[src/rtl/imem_loader.sv]
// imem_loader -- writer side of the 9-bit instruction store.
//
// Packs a stream of 3-bit symbols (opcode, reg1, reg2) into 9-bit words
// {op, reg1, reg2} and writes them to consecutive addresses from 0.
//
// Ports:
//   clk, rst_n      system clock (rising edge), async active-low reset
//   start           pulse; begins a new load at address 0 (ignored while busy)
//   in_valid/in_ready/in_data/in_last   symbol stream handshake
//   wr_en/wr_addr/wr_data               registered memory write port
//   busy/done/error                     load status (done/error sticky until start)
//   word_count      words written in the current or last load
//
// state | meaning
// ------+-----------------------------------------------------------
// IDLE  | after reset, waiting for start
// OP    | expecting opcode symbol (or memory full -> ERR on in_valid)
// R1    | expecting reg1 symbol
// R2    | expecting reg2 symbol; accept issues the write
// FIN   | load ended cleanly on a reg2 carrying in_last
// ERR   | truncated word or overflow; load aborted
module imem_loader #(
  parameter int PC_BITS = 12
) (
  input  logic               clk,
  input  logic               rst_n,
  input  logic               start,
  input  logic               in_valid,
  input  logic [2:0]         in_data,
  input  logic               in_last,
  output logic               in_ready,
  output logic               wr_en,
  output logic [PC_BITS-1:0] wr_addr,
  output logic [8:0]         wr_data,
  output logic               busy,
  output logic               done,
  output logic               error,
  output logic [PC_BITS:0]   word_count
);

  typedef enum logic [2:0] {
    S_IDLE = 3'd0,
    S_OP   = 3'd1,
    S_R1   = 3'd2,
    S_R2   = 3'd3,
    S_FIN  = 3'd4,
    S_ERR  = 3'd5
  } state_t;

  localparam logic [PC_BITS:0] C_DEPTH = {1'b1, {PC_BITS{1'b0}}};

  state_t               r_state;
  state_t               w_next;
  logic [2:0]           r_op;
  logic [2:0]           r_r1;
  logic                 r_wr_en;
  logic [PC_BITS-1:0]   r_wr_addr;
  logic [8:0]           r_wr_data;
  logic [PC_BITS:0]     r_word_count;

  logic w_full;
  logic w_in_ready;
  logic w_accept;
  logic w_clear;
  logic w_write;

  // Memory full: the opcode of a would-be extra word is refused, not accepted.
  assign w_full   = (r_word_count == C_DEPTH);
  assign w_accept = in_valid && w_in_ready;
  assign w_write  = (r_state == S_R2) && w_accept;

  always_ff @(posedge clk or negedge rst_n) begin
    if (!rst_n) r_state <= S_IDLE;
    else        r_state <= w_next;
  end

  always_comb begin
    w_next     = r_state;
    w_in_ready = 1'b0;
    w_clear    = 1'b0;
    busy       = 1'b0;
    done       = 1'b0;
    error      = 1'b0;
    case (r_state)
      S_IDLE: begin
        if (start) begin
          w_next  = S_OP;
          w_clear = 1'b1;
        end
      end
      S_OP: begin
        busy       = 1'b1;
        w_in_ready = !w_full;
        if (in_valid) begin
          if (w_full)       w_next = S_ERR;
          else if (in_last) w_next = S_ERR;
          else              w_next = S_R1;
        end
      end
      S_R1: begin
        busy       = 1'b1;
        w_in_ready = 1'b1;
        if (in_valid) w_next = in_last ? S_ERR : S_R2;
      end
      S_R2: begin
        busy       = 1'b1;
        w_in_ready = 1'b1;
        if (in_valid) w_next = in_last ? S_FIN : S_OP;
      end
      S_FIN: begin
        done = 1'b1;
        if (start) begin
          w_next  = S_OP;
          w_clear = 1'b1;
        end
      end
      S_ERR: begin
        error = 1'b1;
        if (start) begin
          w_next  = S_OP;
          w_clear = 1'b1;
        end
      end
      default: w_next = S_IDLE;
    endcase
  end

  always_ff @(posedge clk or negedge rst_n) begin
    if (!rst_n) begin
      r_op         <= '0;
      r_r1         <= '0;
      r_wr_en      <= 1'b0;
      r_wr_addr    <= '0;
      r_wr_data    <= '0;
      r_word_count <= '0;
    end else begin
      r_wr_en <= w_write;
      if (r_state == S_OP && w_accept) r_op <= in_data;
      if (r_state == S_R1 && w_accept) r_r1 <= in_data;
      if (w_clear) begin
        r_word_count <= '0;
      end else if (w_write) begin
        // Address is the count before this word; count advances on the same edge.
        r_wr_addr    <= r_word_count[PC_BITS-1:0];
        r_wr_data    <= {r_op, r_r1, in_data};
        r_word_count <= r_word_count + {{PC_BITS{1'b0}}, 1'b1};
      end
    end
  end

  assign in_ready   = w_in_ready;
  assign wr_en      = r_wr_en;
  assign wr_addr    = r_wr_addr;
  assign wr_data    = r_wr_data;
  assign word_count = r_word_count;

endmodule

[config.mk]
export PLATFORM = ihp-sg13g2
export DESIGN_NAME = imem_loader
export DESIGN_NICKNAME = d
export VERILOG_FILES = /design/src/rtl/imem_loader.sv
export SDC_FILE = /design/constraint.sdc
export NUM_CORES = 1
export LEC_CHECK = 0
export BUFFER_PORTS_ARGS = -buffer_cell sg13g2_buf_2
export CORE_MARGIN = 24
export CORE_UTILIZATION = 45
export DETAILED_ROUTE_END_ITERATION = 16
export PLACE_DENSITY = 0.69
export SYNTH_ARGS = -nofsm -noshare
export SYNTH_HDL_FRONTEND = slang
export SYNTH_SLANG_ARGS = --single-unit
[constraint.sdc]
create_clock -name clk -period 1.31 [get_ports clk]
set_input_delay 0.262 -clock clk [delete_from_list [all_inputs] [get_ports clk]]
set_output_delay 0.262 -clock clk [all_outputs]
set_load 0.01 [all_outputs]
# --- Yosys cells after proc, flatten, opt, wreduce, memory -nomap -nowiden ---
# Index checks and enable logic that the tools add are counted.
# Widths: inputs -> output; s select.
op_classes:
  add_sub_neg: 1
  n_reduce_logical: 12
  eq_ne: 10
  bitwise: 1
  mux: 17
ops:
  columns: ["cell", "n"]
  rows:
  - ["$mux 13", 2]
  - ["$mux 3", 8]
  - ["$add 13x1->13 const B", 1]
  - ["$eq 13x13->1 const B", 1]
  - ["$pmux 3 s4", 1]
  - ["$eq 3x2->1 const B", 2]
  - ["$eq 3x3->1 const B", 2]
  - ["$ne 2x2->1 const B", 3]
  - ["$reduce_or 3->1", 2]
  - ["$mux 1", 5]
  - ["$logic_and 1x1->1", 4]
  - ["$reduce_and 4->1", 1]
  - ["$eq 3x1->1 const B", 1]
  - ["$logic_not 3->1", 1]
  - ["$ne 2x1->1 const B", 1]
  - ["$pmux 1 s2", 1]
  - ["$reduce_and 2->1", 1]
  - ["$reduce_bool 2->1", 1]
  - ["$reduce_or 2->1", 1]
  - ["$logic_not 1->1", 1]
  - ["$not 1->1", 1]
totals:
  word_cells: 48
  out_inout_bits: 39
  ff_bits: 44
  input_bits: 8

# --- Logic depth before layout (Yosys ltp) ---
# Gate-level depths: netlist of run 1.
depth:
  word_depth: 7
  ltp_mapped: 6
  mapped_depth_nobuf: 5

# --- Least setup slack after synthesis of run 1 ---
# Ideal clock, no wire load.
synth_path:
  path_type: "reg-to-reg"
  startpoint: "register r_word_count[1], in the netlist word_count[1]"
  endpoint: "register r_op[0]"
  setup_time_ns: 0.122
  synth_period_minus_slack_ns: 1.081
  t_required_ns: 1.188
  stages_incl_launch_ff: 5
  slack_ns: 0.229
  arrival_time_ns: 0.959
  path_buffers: 0
  cell_sequence: "dfrbpq_1 -> or4_1 -> or3_1 -> o21ai_1 -> mux2_1"
synth_via:
  elab_chain_len: 5
synth_lines:
  columns: ["item", "line", "rtl"]
  rows:
  - ["start, declared", "59", "logic [PC_BITS:0] r_word_count;"]
  - ["start signal, assigned", "146", "r_word_count <= r_word_count + {{PC_BITS{1'b0}}, 1'b1};"]
  - ["$eq 13x13->1", "68", "assign w_full = (r_word_count == C_DEPTH);"]
  - ["$logic_not 1->1", "93", "w_in_ready = !w_full;"]
  - ["$pmux 1 s2", "84", "case (r_state)"]
  - ["$logic_and 1x1->1", "69", "assign w_accept = in_valid && w_in_ready;"]
  - ["$logic_and 1x1->1", "138", "if (r_state == S_OP && w_accept) r_op <= in_data;"]
  - ["end signal, assigned", "138", null]
  - ["end, declared", "54", "logic [2:0] r_op;"]
# No other way between the ends.
# A chain may end at the register's enable or synchronous reset.

# --- Worst setup path after layout of run 1 ---
layout_path:
  startpoint: "register r_word_count[1], in the netlist word_count[1]"
  endpoint: "output in_ready"
layout_via:
  elab_chain_len: 3
layout_lines:
  columns: ["item", "line", "rtl"]
  rows:
  - ["$eq 13x13->1", "68", null]
  - ["$logic_not 1->1", "93", null]
  - ["$pmux 1 s2", "84", null]
  - ["end, declared", "31", "output logic in_ready,"]
# No other way between the ends.

==> flow_summary.json, run 1 <==
{
  "grt_use_total_pct": 5.11,
  "place_hpwl_um": 5540,
  "min_delay_worst_endpoint": "r_r1[1]",
  "nWellTaps": 0,
  "dr_total_vias": 1493,
  "max-slew-margin-rel_pct": 90.8,
  "htree_levels": 3,
  "peakVddDrop_mv": 5.64,
  "crit_type": "flop to output pin",
  "grt_setup_unrepaired": "true",
  "crit_fanout": 2,
  "critPathLaunchType": "flop",
  "grt_max_degree": 9,
  "r2r-start": "word_count[1]",
  "timing.final.ws_setup_ns": -0.0442,
  "hold_violations": 0,
  "ys_ff_latch": 44,
  "setup_viol": 1,
  "die_area_mm2": 0.0193,
  "min_path_type": "primary input to flop",
  "reg2regPathDepth": 6,
  "tns_ns": -0.0442,
  "whs_path_depth": 2,
  "die_w_um": 139,
  "skew_ns": 0.00723,
  "grt_pass1_wl_um": 10700,
  "insertion_delay_ns": 0.23,
  "ys_warn_count": 1,
  "dp_slack_ns": 0.123,
  "numCtsBuffers": 9,
  "drt-initial-drc-count": 64,
  "port_buffers": 46,
  "drive_above_1_share_pct": 27.0,
  "r2r-end": "word_count[8]",
  "syn_area_mm2": 0.00371,
  "synth_top_area_share_pct": 58.0,
  "layout.nets": 262,
  "violations": "negative setup slack",
  "required_ns": 1.05,
  "slew_violations": 0,
  "power_density_mw_per_mm2": 861,
  "min_period_over_period_pct": 103,
  "cts_tree": "done",
  "syn_nets": 185,
  "core_area_mm2": 0.00789,
  "fillCellCount": 431,
  "rows": 23,
  "diodes": 0,
  "cp.arrival_ns": 1.09,
  "min_from": "in_data[1]",
  "outcome": "finished, violations left",
  "cts_root_buf": "buf_4",
  "viasPerCell": 5.83,
  "cp-end-kind": "output pin",
  "yosysMostFrequentCell": "dfrbpq_1",
  "drv_cap": 0,
  "worstMarginPinSlew_ns": 0.232,
  "first_global_vias": 1582,
  "wire_per_inst_um": 27.3,
  "initial_utilization_pct": 47.1,
  "ant_nets": 0,
  "rrSetupSlack_ns": 0.12,
  "synth_top_area_cell": "dfrbpq_1",
  "antenna_found_initial": 0,
  "holdBufCountCts": 0,
  "synth_area_per_cell_um2": 21.0,
  "ioPinCount": 47,
  "clock_path_buffers": 2,
  "wl_um": 7000,
  "die_h_um": 139,
  "gp_congestion": 0.535,
  "netlist_instances": 177,
  "synth_top_cells_by_count": "dfrbpq_1, mux2_1, nor2_1, o21ai_1, inv_1",
  "grt.overflow.total": 0,
  "ys.flop_type": "dfrbpq_1",
  "clk_pin_slew_ns": 0.04,
  "power_leakage_nw": 239,
  "syn_to_final_growth_pct": 19.3,
  "drt_pass1_iterations": 4,
  "drc": 0,
  "clock_sinks": 44,
  "drv_fanout": 0,
  "fin_crit_ns": 1.35,
  "fmax_mhz": 738,
  "synth-seq-area-share_pct": 58.0,
  "ys_types": 33,
  "ys_top_cells_by_area": "dfrbpq_1, mux2_1, nor2_1"
}
-- registers in the layout, indices dropped and copies added (netlist names) --
register,flops
wr_data,9
word_count,13
r_r1,3
wr_addr,12
wr_en,1
r_state,3
r_op,3
-- worst max-delay path by stage --
stage	from	endpoint	slack [ns]	cells after the start
2_1_floorplan	word_count[1]	r_op[0]	0.23	4
6_report	word_count[1]	in_ready	-0.04	5
3_3_place_gp	in_valid	word_count[8]	0.10	6
5_1_grt	word_count[4]	in_ready	-0.13	5
3_5_place_dp	in_valid	word_count[8]	0.12	6
4_1_cts	word_count[1]	in_ready	-0.06	5
-- timing repair --
| action | CTS | global route |
|---|---|---|
| endpoints found under the setup margin | 1 | 1 |
| pin swaps | 3 | 4 |
| setup buffers | 1 | 2 |
| gates resized for setup | 4 | 1 |
-- cell families (layout without fill, tap and decap cells) --
| kind of cell | Yosys count | count (layout) | synth area share [%] |
|---|---|---|---|
| simple gates | 62 | 62 | 16.5 |
| flops | 44 | 44 | 58.0 |
| mux | 28 | 28 | 13.7 |
| compound gates | 21 | 21 | 5.67 |
| buf+inv | 15 | 94 | 3.32 |
| xor+xnor | 7 | 7 | 2.74 |
-- placed cells by master (no fill, tap or decap), types with 2 or more instances in the layout --
cell,count
dfrbpq_2,5
nor3_1,5
dfrbpq_1,39
nand2_1,2
and3_1,3
xnor2_1,6
buf_2,49
nand4_1,5
a21oi_1,7
and2_1,5
mux2_1,27
nand3_1,7
inv_1,12
a221oi_1,2
a21o_1,2
nand2b_1,3
nor2_1,13
nand3b_1,2
buf_4,9
nor2b_1,4
o21ai_1,9
nor4_1,3
or3_1,4
buf_1,23
-- critical path, stage by stage, from the launching register on --
cell and delay (ns):
dfrbpq_2 0.19, or4_1 0.23, or3_1 0.16, o21ai_1 0.10
a21oi_1 0.08, buf_2 0.10
-- layout make-up --
class	instances	area [µm²]	area share, %
Clock buffer	9	131	2.95
Multi-Input combinational cell	118	1440	32.4
Inverter	8	43.5	0.983
Timing Repair Buffer	73	635	14.3
Sequential cell	44	2160	48.9
Clock inverter	4	21.8	0.491
-- stage by stage --
step,hold WS (ns),total power [W],utilization [%],instances,area [µm²]
6_report,0.237,0.00382,56.2,256,4430
4_1_cts,0.227,0.00385,56.0,254,4410
3_3_place_gp,0.290,0.00327,53.9,240,4250
5_1_grt,0.217,0.00399,56.2,256,4430
3_5_place_dp,0.295,0.00329,53.9,240,4250
2_1_floorplan,0.299,0.00295,-,177,3710
-- report_power, final --
part / switching [W] / total, W / internal (W)
logic: 0.000434 / 0.000888 / 0.000454
clock network: 0.000297 / 0.000558 / 0.000261
registers: 0.000121 / 0.00237 / 0.00225
-- metal layers --
metal	wire [µm]	up-vias	global-route usage (%)	share of wire (%)
Metal1	-	817	-	-
Metal2	3730	656	12.5	53
Metal3	3200	20	8.41	46
Metal4	62	0	0	0.89
Metal5	0	-	0	0
Power figures use the tool's default switching activity.
==> run 2: changes to the inputs <==
CTS_BUF_LIST = sg13g2_buf_16   (was unset)
==> flow_summary.json, run 2 (synthesized netlist as in run 1, its figures left out) <==
{
  "required_ns": 1.05,
  "drv_cap": 0,
  "clock_path_buffers": 2,
  "crit_fanout": 3,
  "tns_ns": -0.00304,
  "layout.nets": 274,
  "wl_um": 7260,
  "hold_violations": 0,
  "fmax_mhz": 762,
  "drc": 0,
  "min_period_over_period_pct": 100,
  "r2r-start": "word_count[1]",
  "rrSetupSlack_ns": 0.04,
  "reg2regPathDepth": 7,
  "multi_input_area_mm2": 0.00144,
  "cp.arrival_ns": 1.05,
  "worstMarginPinSlew_ns": 0.239,
  "setup_viol": 1,
  "final_common_cell": "buf_2",
  "cts_tree": "done",
  "peakVddDrop_mv": 7.21,
  "port_buffers": 46,
  "power_density_mw_per_mm2": 985,
  "wire_per_inst_um": 27.1,
  "first_global_vias": 1589,
  "die_w_um": 139,
  "syn_to_final_growth_pct": 29.2,
  "drv_fanout": 0,
  "insertion_delay_ns": 0.16,
  "place_hpwl_um": 5540,
  "cts_root_buf": "buf_16",
  "htree_levels": 3,
  "metal3_wirelength_um": 3260,
  "drive_above_1_share_pct": 26.5,
  "die_area_mm2": 0.0193,
  "cp_slowest_cell": "or4_1",
  "gp_congestion": 0.535,
  "cp-endpoint": "in_ready",
  "min_path_type": "flop to flop",
  "postLayoutCellArea_mm2": 0.00480,
  "r2r-end": "r_op[1]",
  "grt_use_total_pct": 5.19,
  "grt_max_degree": 9,
  "dpl_cell_area_mm2": 0.00425,
  "grt_pass1_wl_um": 10900,
  "numCtsBuffers": 9,
  "dr_wl_metal4_um": 46,
  "die_h_um": 139,
  "critPathLaunchType": "flop",
  "dr_total_vias": 1573,
  "drt_pass1_iterations": 4,
  "final_cell_mix": "buf_2, dfrbpq_1, buf_1",
  "core_area_mm2": 0.00789,
  "cp-end-kind": "output pin",
  "outcome": "finished, violations left",
  "ioPinCount": 47,
  "clk_pin_slew_ns": 0.02,
  "antenna_found_initial": 0,
  "grt_setup_unrepaired": "true",
  "regArea_mm2": 0.00217,
  "grt.overflow.total": 0,
  "top_layer": "Metal4",
  "cp_slowest_stage_delay_ns": 0.23,
  "skew_ns": 0.00428,
  "rows": 23,
  "drt-initial-drc-count": 52,
  "initial_utilization_pct": 47.1,
  "viasPerCell": 5.87,
  "ant_nets": 0,
  "slew_violations": 0,
  "violations": "negative setup slack",
  "fillCellCount": 398,
  "holdBufCountCts": 0,
  "clock_sinks": 44,
  "nWellTaps": 0,
  "power_leakage_nw": 228,
  "crit_chain": "or4_1, or3_1, o21ai_1, a21oi_1, buf_2",
  "fin_crit_ns": 1.31,
  "max-slew-margin-rel_pct": 90.5,
  "metal2_length_um": 3950,
  "diodes": 0,
  "critPathLaunch": "word_count[1]",
  "timing.final.ws_setup_ns": -0.00304,
  "largest_reg_flops": 13,
  "crit_type": "flop to output pin"
}
-- run 2: where the power goes --
part	switching, W	internal, W
sequential	0.000120	0.00226
combinational	0.000453	0.000477
clock	0.000410	0.00101
total	0.000984	0.00374
-- run 2: how the worst min path moves through the flow --
| stage | from | endpoint | slack [ns] | cells after the start |
|---|---|---|---|---|
| after floorplan | r_op[0] | r_op[0] | 0.30 | 1 |
| after global placement | wr_addr[0] | wr_addr[0] | 0.29 | 2 |
| after detailed placement | wr_addr[0] | wr_addr[0] | 0.30 | 2 |
| after CTS | in_data[1] | r_r1[1] | 0.29 | 2 |
| after global routing | in_data[0] | r_r1[0] | 0.30 | 2 |
| final | wr_addr[0] | wr_addr[0] | 0.30 | 2 |
-- run 2: layer usage --
layer / up-vias / GRT usage [%]
Metal5: - / 0
Metal4: 0 / 0
Metal3: 18 / 8.50
Metal2: 710 / 12.7
Metal1: 845 / -
-- run 2: layout make-up --
cell class | instances | area share, %
clock inverters | 4 | 0.454
multi-input cells | 118 | 29.9
flip-flops and latches | 44 | 45.1
inverters | 8 | 0.907
repair buffers | 85 | 15.1
clock buffers | 9 | 8.51
-- run 2: timing repair --
item / 4_1_cts / 5_1_grt
setup buffers: 7 / 9
pin swaps: 4 / 7
endpoints found under the setup margin: 1 / 4
gates resized for setup: 2 / 5
-- run 2: critical path: cells and delay by family, from the launching register on --
family	cells	cell delay [ns]
AO/OA/AOI/OAI	2	0.21
buffers and inverters	1	0.10
flip-flops	1	0.19
AND/OR/NAND/NOR	2	0.40
-- run 2: stage by stage --
step                      utilization, %  instances  setup slack (ns)  hold slack (ns)  power, W
after global placement              53.9        240             0.104            0.290   0.00327
after CTS                           60.0        260           0.00369            0.294   0.00473
after global routing                60.8        268           -0.0427            0.300   0.00490
final                               60.8        268          -0.00304            0.299   0.00472
after floorplan                        -        177             0.229            0.299   0.00295
after detailed placement            53.9        240             0.123            0.295   0.00329
==> run 3: changes to the inputs <==
ABC_AREA = 1   (was unset)
PLACE_DENSITY = 0.7   (was 0.69)
==> flow_summary.json, run 3 <==
{
  "die_w_um": 136,
  "dp_slack_ns": 0.0941,
  "required_ns": 1.05,
  "drt-initial-drc-count": 70,
  "p_int_w": 0.00391,
  "path_depth": 7,
  "power_leakage_nw": 204,
  "cp.arrival_ns": 0.96,
  "cts_root_buf": "buf_16",
  "synthXorXnorAreaFrac_pct": 0,
  "cp_slowest_stage_delay_ns": 0.20,
  "use_metal2_pct": 12.4,
  "peakVddDrop_mv": 13.0,
  "crit_fanout": 4,
  "grt.overflow.total": 0,
  "synth_top_area_cell": "dfrbpq_1",
  "crit_type": "flop to output pin",
  "insertion_delay_ns": 0.16,
  "syn_to_final_growth_pct": 28.0,
  "viasPerCell": 5.62,
  "drc": 0,
  "ys_warn_count": 1,
  "holdBufCountCts": 0,
  "drv_fanout": 0,
  "wl_um": 6530,
  "port_buffers": 46,
  "netlist_instances": 203,
  "grt_use_total_pct": 5.23,
  "cp-end-kind": "output pin",
  "grt_max_degree": 9,
  "drt_pass1_iterations": 4,
  "synth_comb_area_leader": "simple AND/OR/NAND/NOR gates",
  "rows": 22,
  "final_common_cell": "buf_2",
  "drive_above_1_share_pct": 23.5,
  "nWellTaps": 0,
  "clock_sinks": 44,
  "cp-endpoint": "in_ready",
  "r2r-end": "word_count[9]",
  "layout.nets": 283,
  "hold_violations": 0,
  "power_density_mw_per_mm2": 1130,
  "fillCellCount": 402,
  "drv_cap": 0,
  "grtUsagemetal4_pct": 0,
  "htree_levels": 3,
  "fin_crit_ns": 1.22,
  "clkPwrFrac_pct": 28.3,
  "die_area_mm2": 0.0185,
  "synth_top_cells_by_count": "dfrbpq_1, nor2_1, nand2_1, inv_1, a21oi_1",
  "skew_ns": 0.00615,
  "clock_path_buffers": 2,
  "seqPwrFrac_pct": 51.9,
  "dpl_cell_area_mm2": 0.00400,
  "postCtsSetupBuffers": 0,
  "max-slew-margin-rel_pct": 89.2,
  "synth_area_per_cell_um2": 17.1,
  "wire_per_inst_um": 23.6,
  "cts_resized": 0,
  "syn_area_mm2": 0.00347,
  "ys_ff_latch": 44,
  "path_delay_family": "simple AND/OR/NAND/NOR gates",
  "muxShareOfSynthArea_pct": 3.13,
  "grt_setup_unrepaired": "true",
  "critPathLaunch": "word_count[9]",
  "p_sw_share_pct": 22.4,
  "largest_reg_flops": 13,
  "ys_types": 22,
  "diodes": 0,
  "cts_tree": "done",
  "ys.flop_type": "dfrbpq_1",
  "critPathLaunchType": "flop",
  "synthSimpleGateAreaFrac_pct": 21.0,
  "rrSetupSlack_ns": 0.14,
  "min_path_type": "flop to flop",
  "numCtsBuffers": 9,
  "core_area_mm2": 0.00730,
  "p_comb_share_pct": 19.9,
  "r2r-start": "r_state[1]",
  "holdWs_ns": 0.287,
  "gp_congestion": 0.480,
  "cp_slowest_cell": "dfrbpq_1",
  "timing.final.ws_setup_ns": 0.0877,
  "ys_top_cells_by_area": "dfrbpq_1, nor2_1, nand2_1",
  "first_global_vias": 1689,
  "crit_chain": "inv_1, nand4_1, nor2_1, nand2_2, nand2_1, nand2_1, buf_2",
  "slew_violations": 0,
  "synth_compound_area_share_pct": 8.67,
  "grt_pass1_wl_um": 10500,
  "path_common_cell": "nand2_1",
  "synth-seq-area-share_pct": 62.0,
  "grt.busiest_layer": "Metal2",
  "reg2regPathDepth": 7,
  "setup_viol": 0,
  "clk_pin_slew_ns": 0.02,
  "die_h_um": 136,
  "yosysMostFrequentCell": "dfrbpq_1",
  "min_period_over_period_pct": 93.3,
  "postLayoutCellArea_mm2": 0.00445,
  "tns_ns": 0,
  "worstMarginPinSlew_ns": 0.272,
  "worst-path-buf-inv": 2,
  "fmax_mhz": 818,
  "synth_top_area_share_pct": 62.0,
  "ioPinCount": 47,
  "initial_utilization_pct": 47.6,
  "dr_total_vias": 1557,
  "final_cell_mix": "buf_2, dfrbpq_1, nor2_1",
  "grt_util_metal3_pct": 8.94,
  "syn_nets": 211,
  "ant_nets": 0,
  "antenna_found_initial": 0,
  "outcome": "completed",
  "place_hpwl_um": 5230,
  "p_switching_w": 0.00113
}
[run 3: worst min-delay path, delay by kind of cell (launching register included)]
| family | cells | cell delay, ns |
|---|---|---|
| AND/OR/NAND/NOR | 1 | 0.04 |
| flip-flops | 1 | 0.17 |
| AO/OA/AOI/OAI | 1 | 0.04 |
[run 3: logic make-up after synthesis]
group           after synthesis
compound gates               32
buf+inv                      30
flops                        44
mux                           6
simple gates                 91
[run 3: power by group through the flow]
stage	registers, W	logic, W	clock network [W]
5_1_grt	0.00266	0.00116	0.00149
6_report	0.00262	0.00100	0.00142
4_1_cts	0.00262	0.00103	0.00144
3_3_place_gp	0.00262	0.00101	0
2_1_floorplan	0.00267	0.000488	0
3_5_place_dp	0.00263	0.00102	0
[run 3: area by class of cell]
class | count | area, µm² | area share [%]
Multi-Input combinational cell | 129 | 1150 | 25.9
Sequential cell | 44 | 2160 | 48.5
Clock buffer | 9 | 408 | 9.18
Clock inverter | 4 | 21.8 | 0.490
Inverter | 26 | 152 | 3.43
Timing Repair Buffer | 65 | 557 | 12.5
[run 3: layer usage]
metal / vias up / wire length (µm)
Metal5: - / 0
Metal4: 0 / 53
Metal2: 701 / 3400
Metal3: 10 / 3070
Metal1: 846 / -
[run 3: worst min path at each step]
| stage | startpoint | endpoint | cells after the start |
|---|---|---|---|
| final | r_r1[0] | r_r1[0] | 2 |
| after global routing | in_data[1] | wr_data[1] | 3 |
| after detailed placement | r_r1[0] | r_r1[0] | 2 |
| after floorplan | r_op[0] | r_op[0] | 2 |
| after global placement | r_r1[0] | r_r1[0] | 2 |
| after CTS | r_r1[0] | r_r1[0] | 2 |
[run 3: through the flow]
step	instances	total power [W]	utilization, %
CTS	277	0.00509	60.6
floorplan	203	0.00315	-
detailed placement	264	0.00366	54.7
global route	277	0.00530	60.9
finish	277	0.00504	60.9
global placement	264	0.00363	54.7
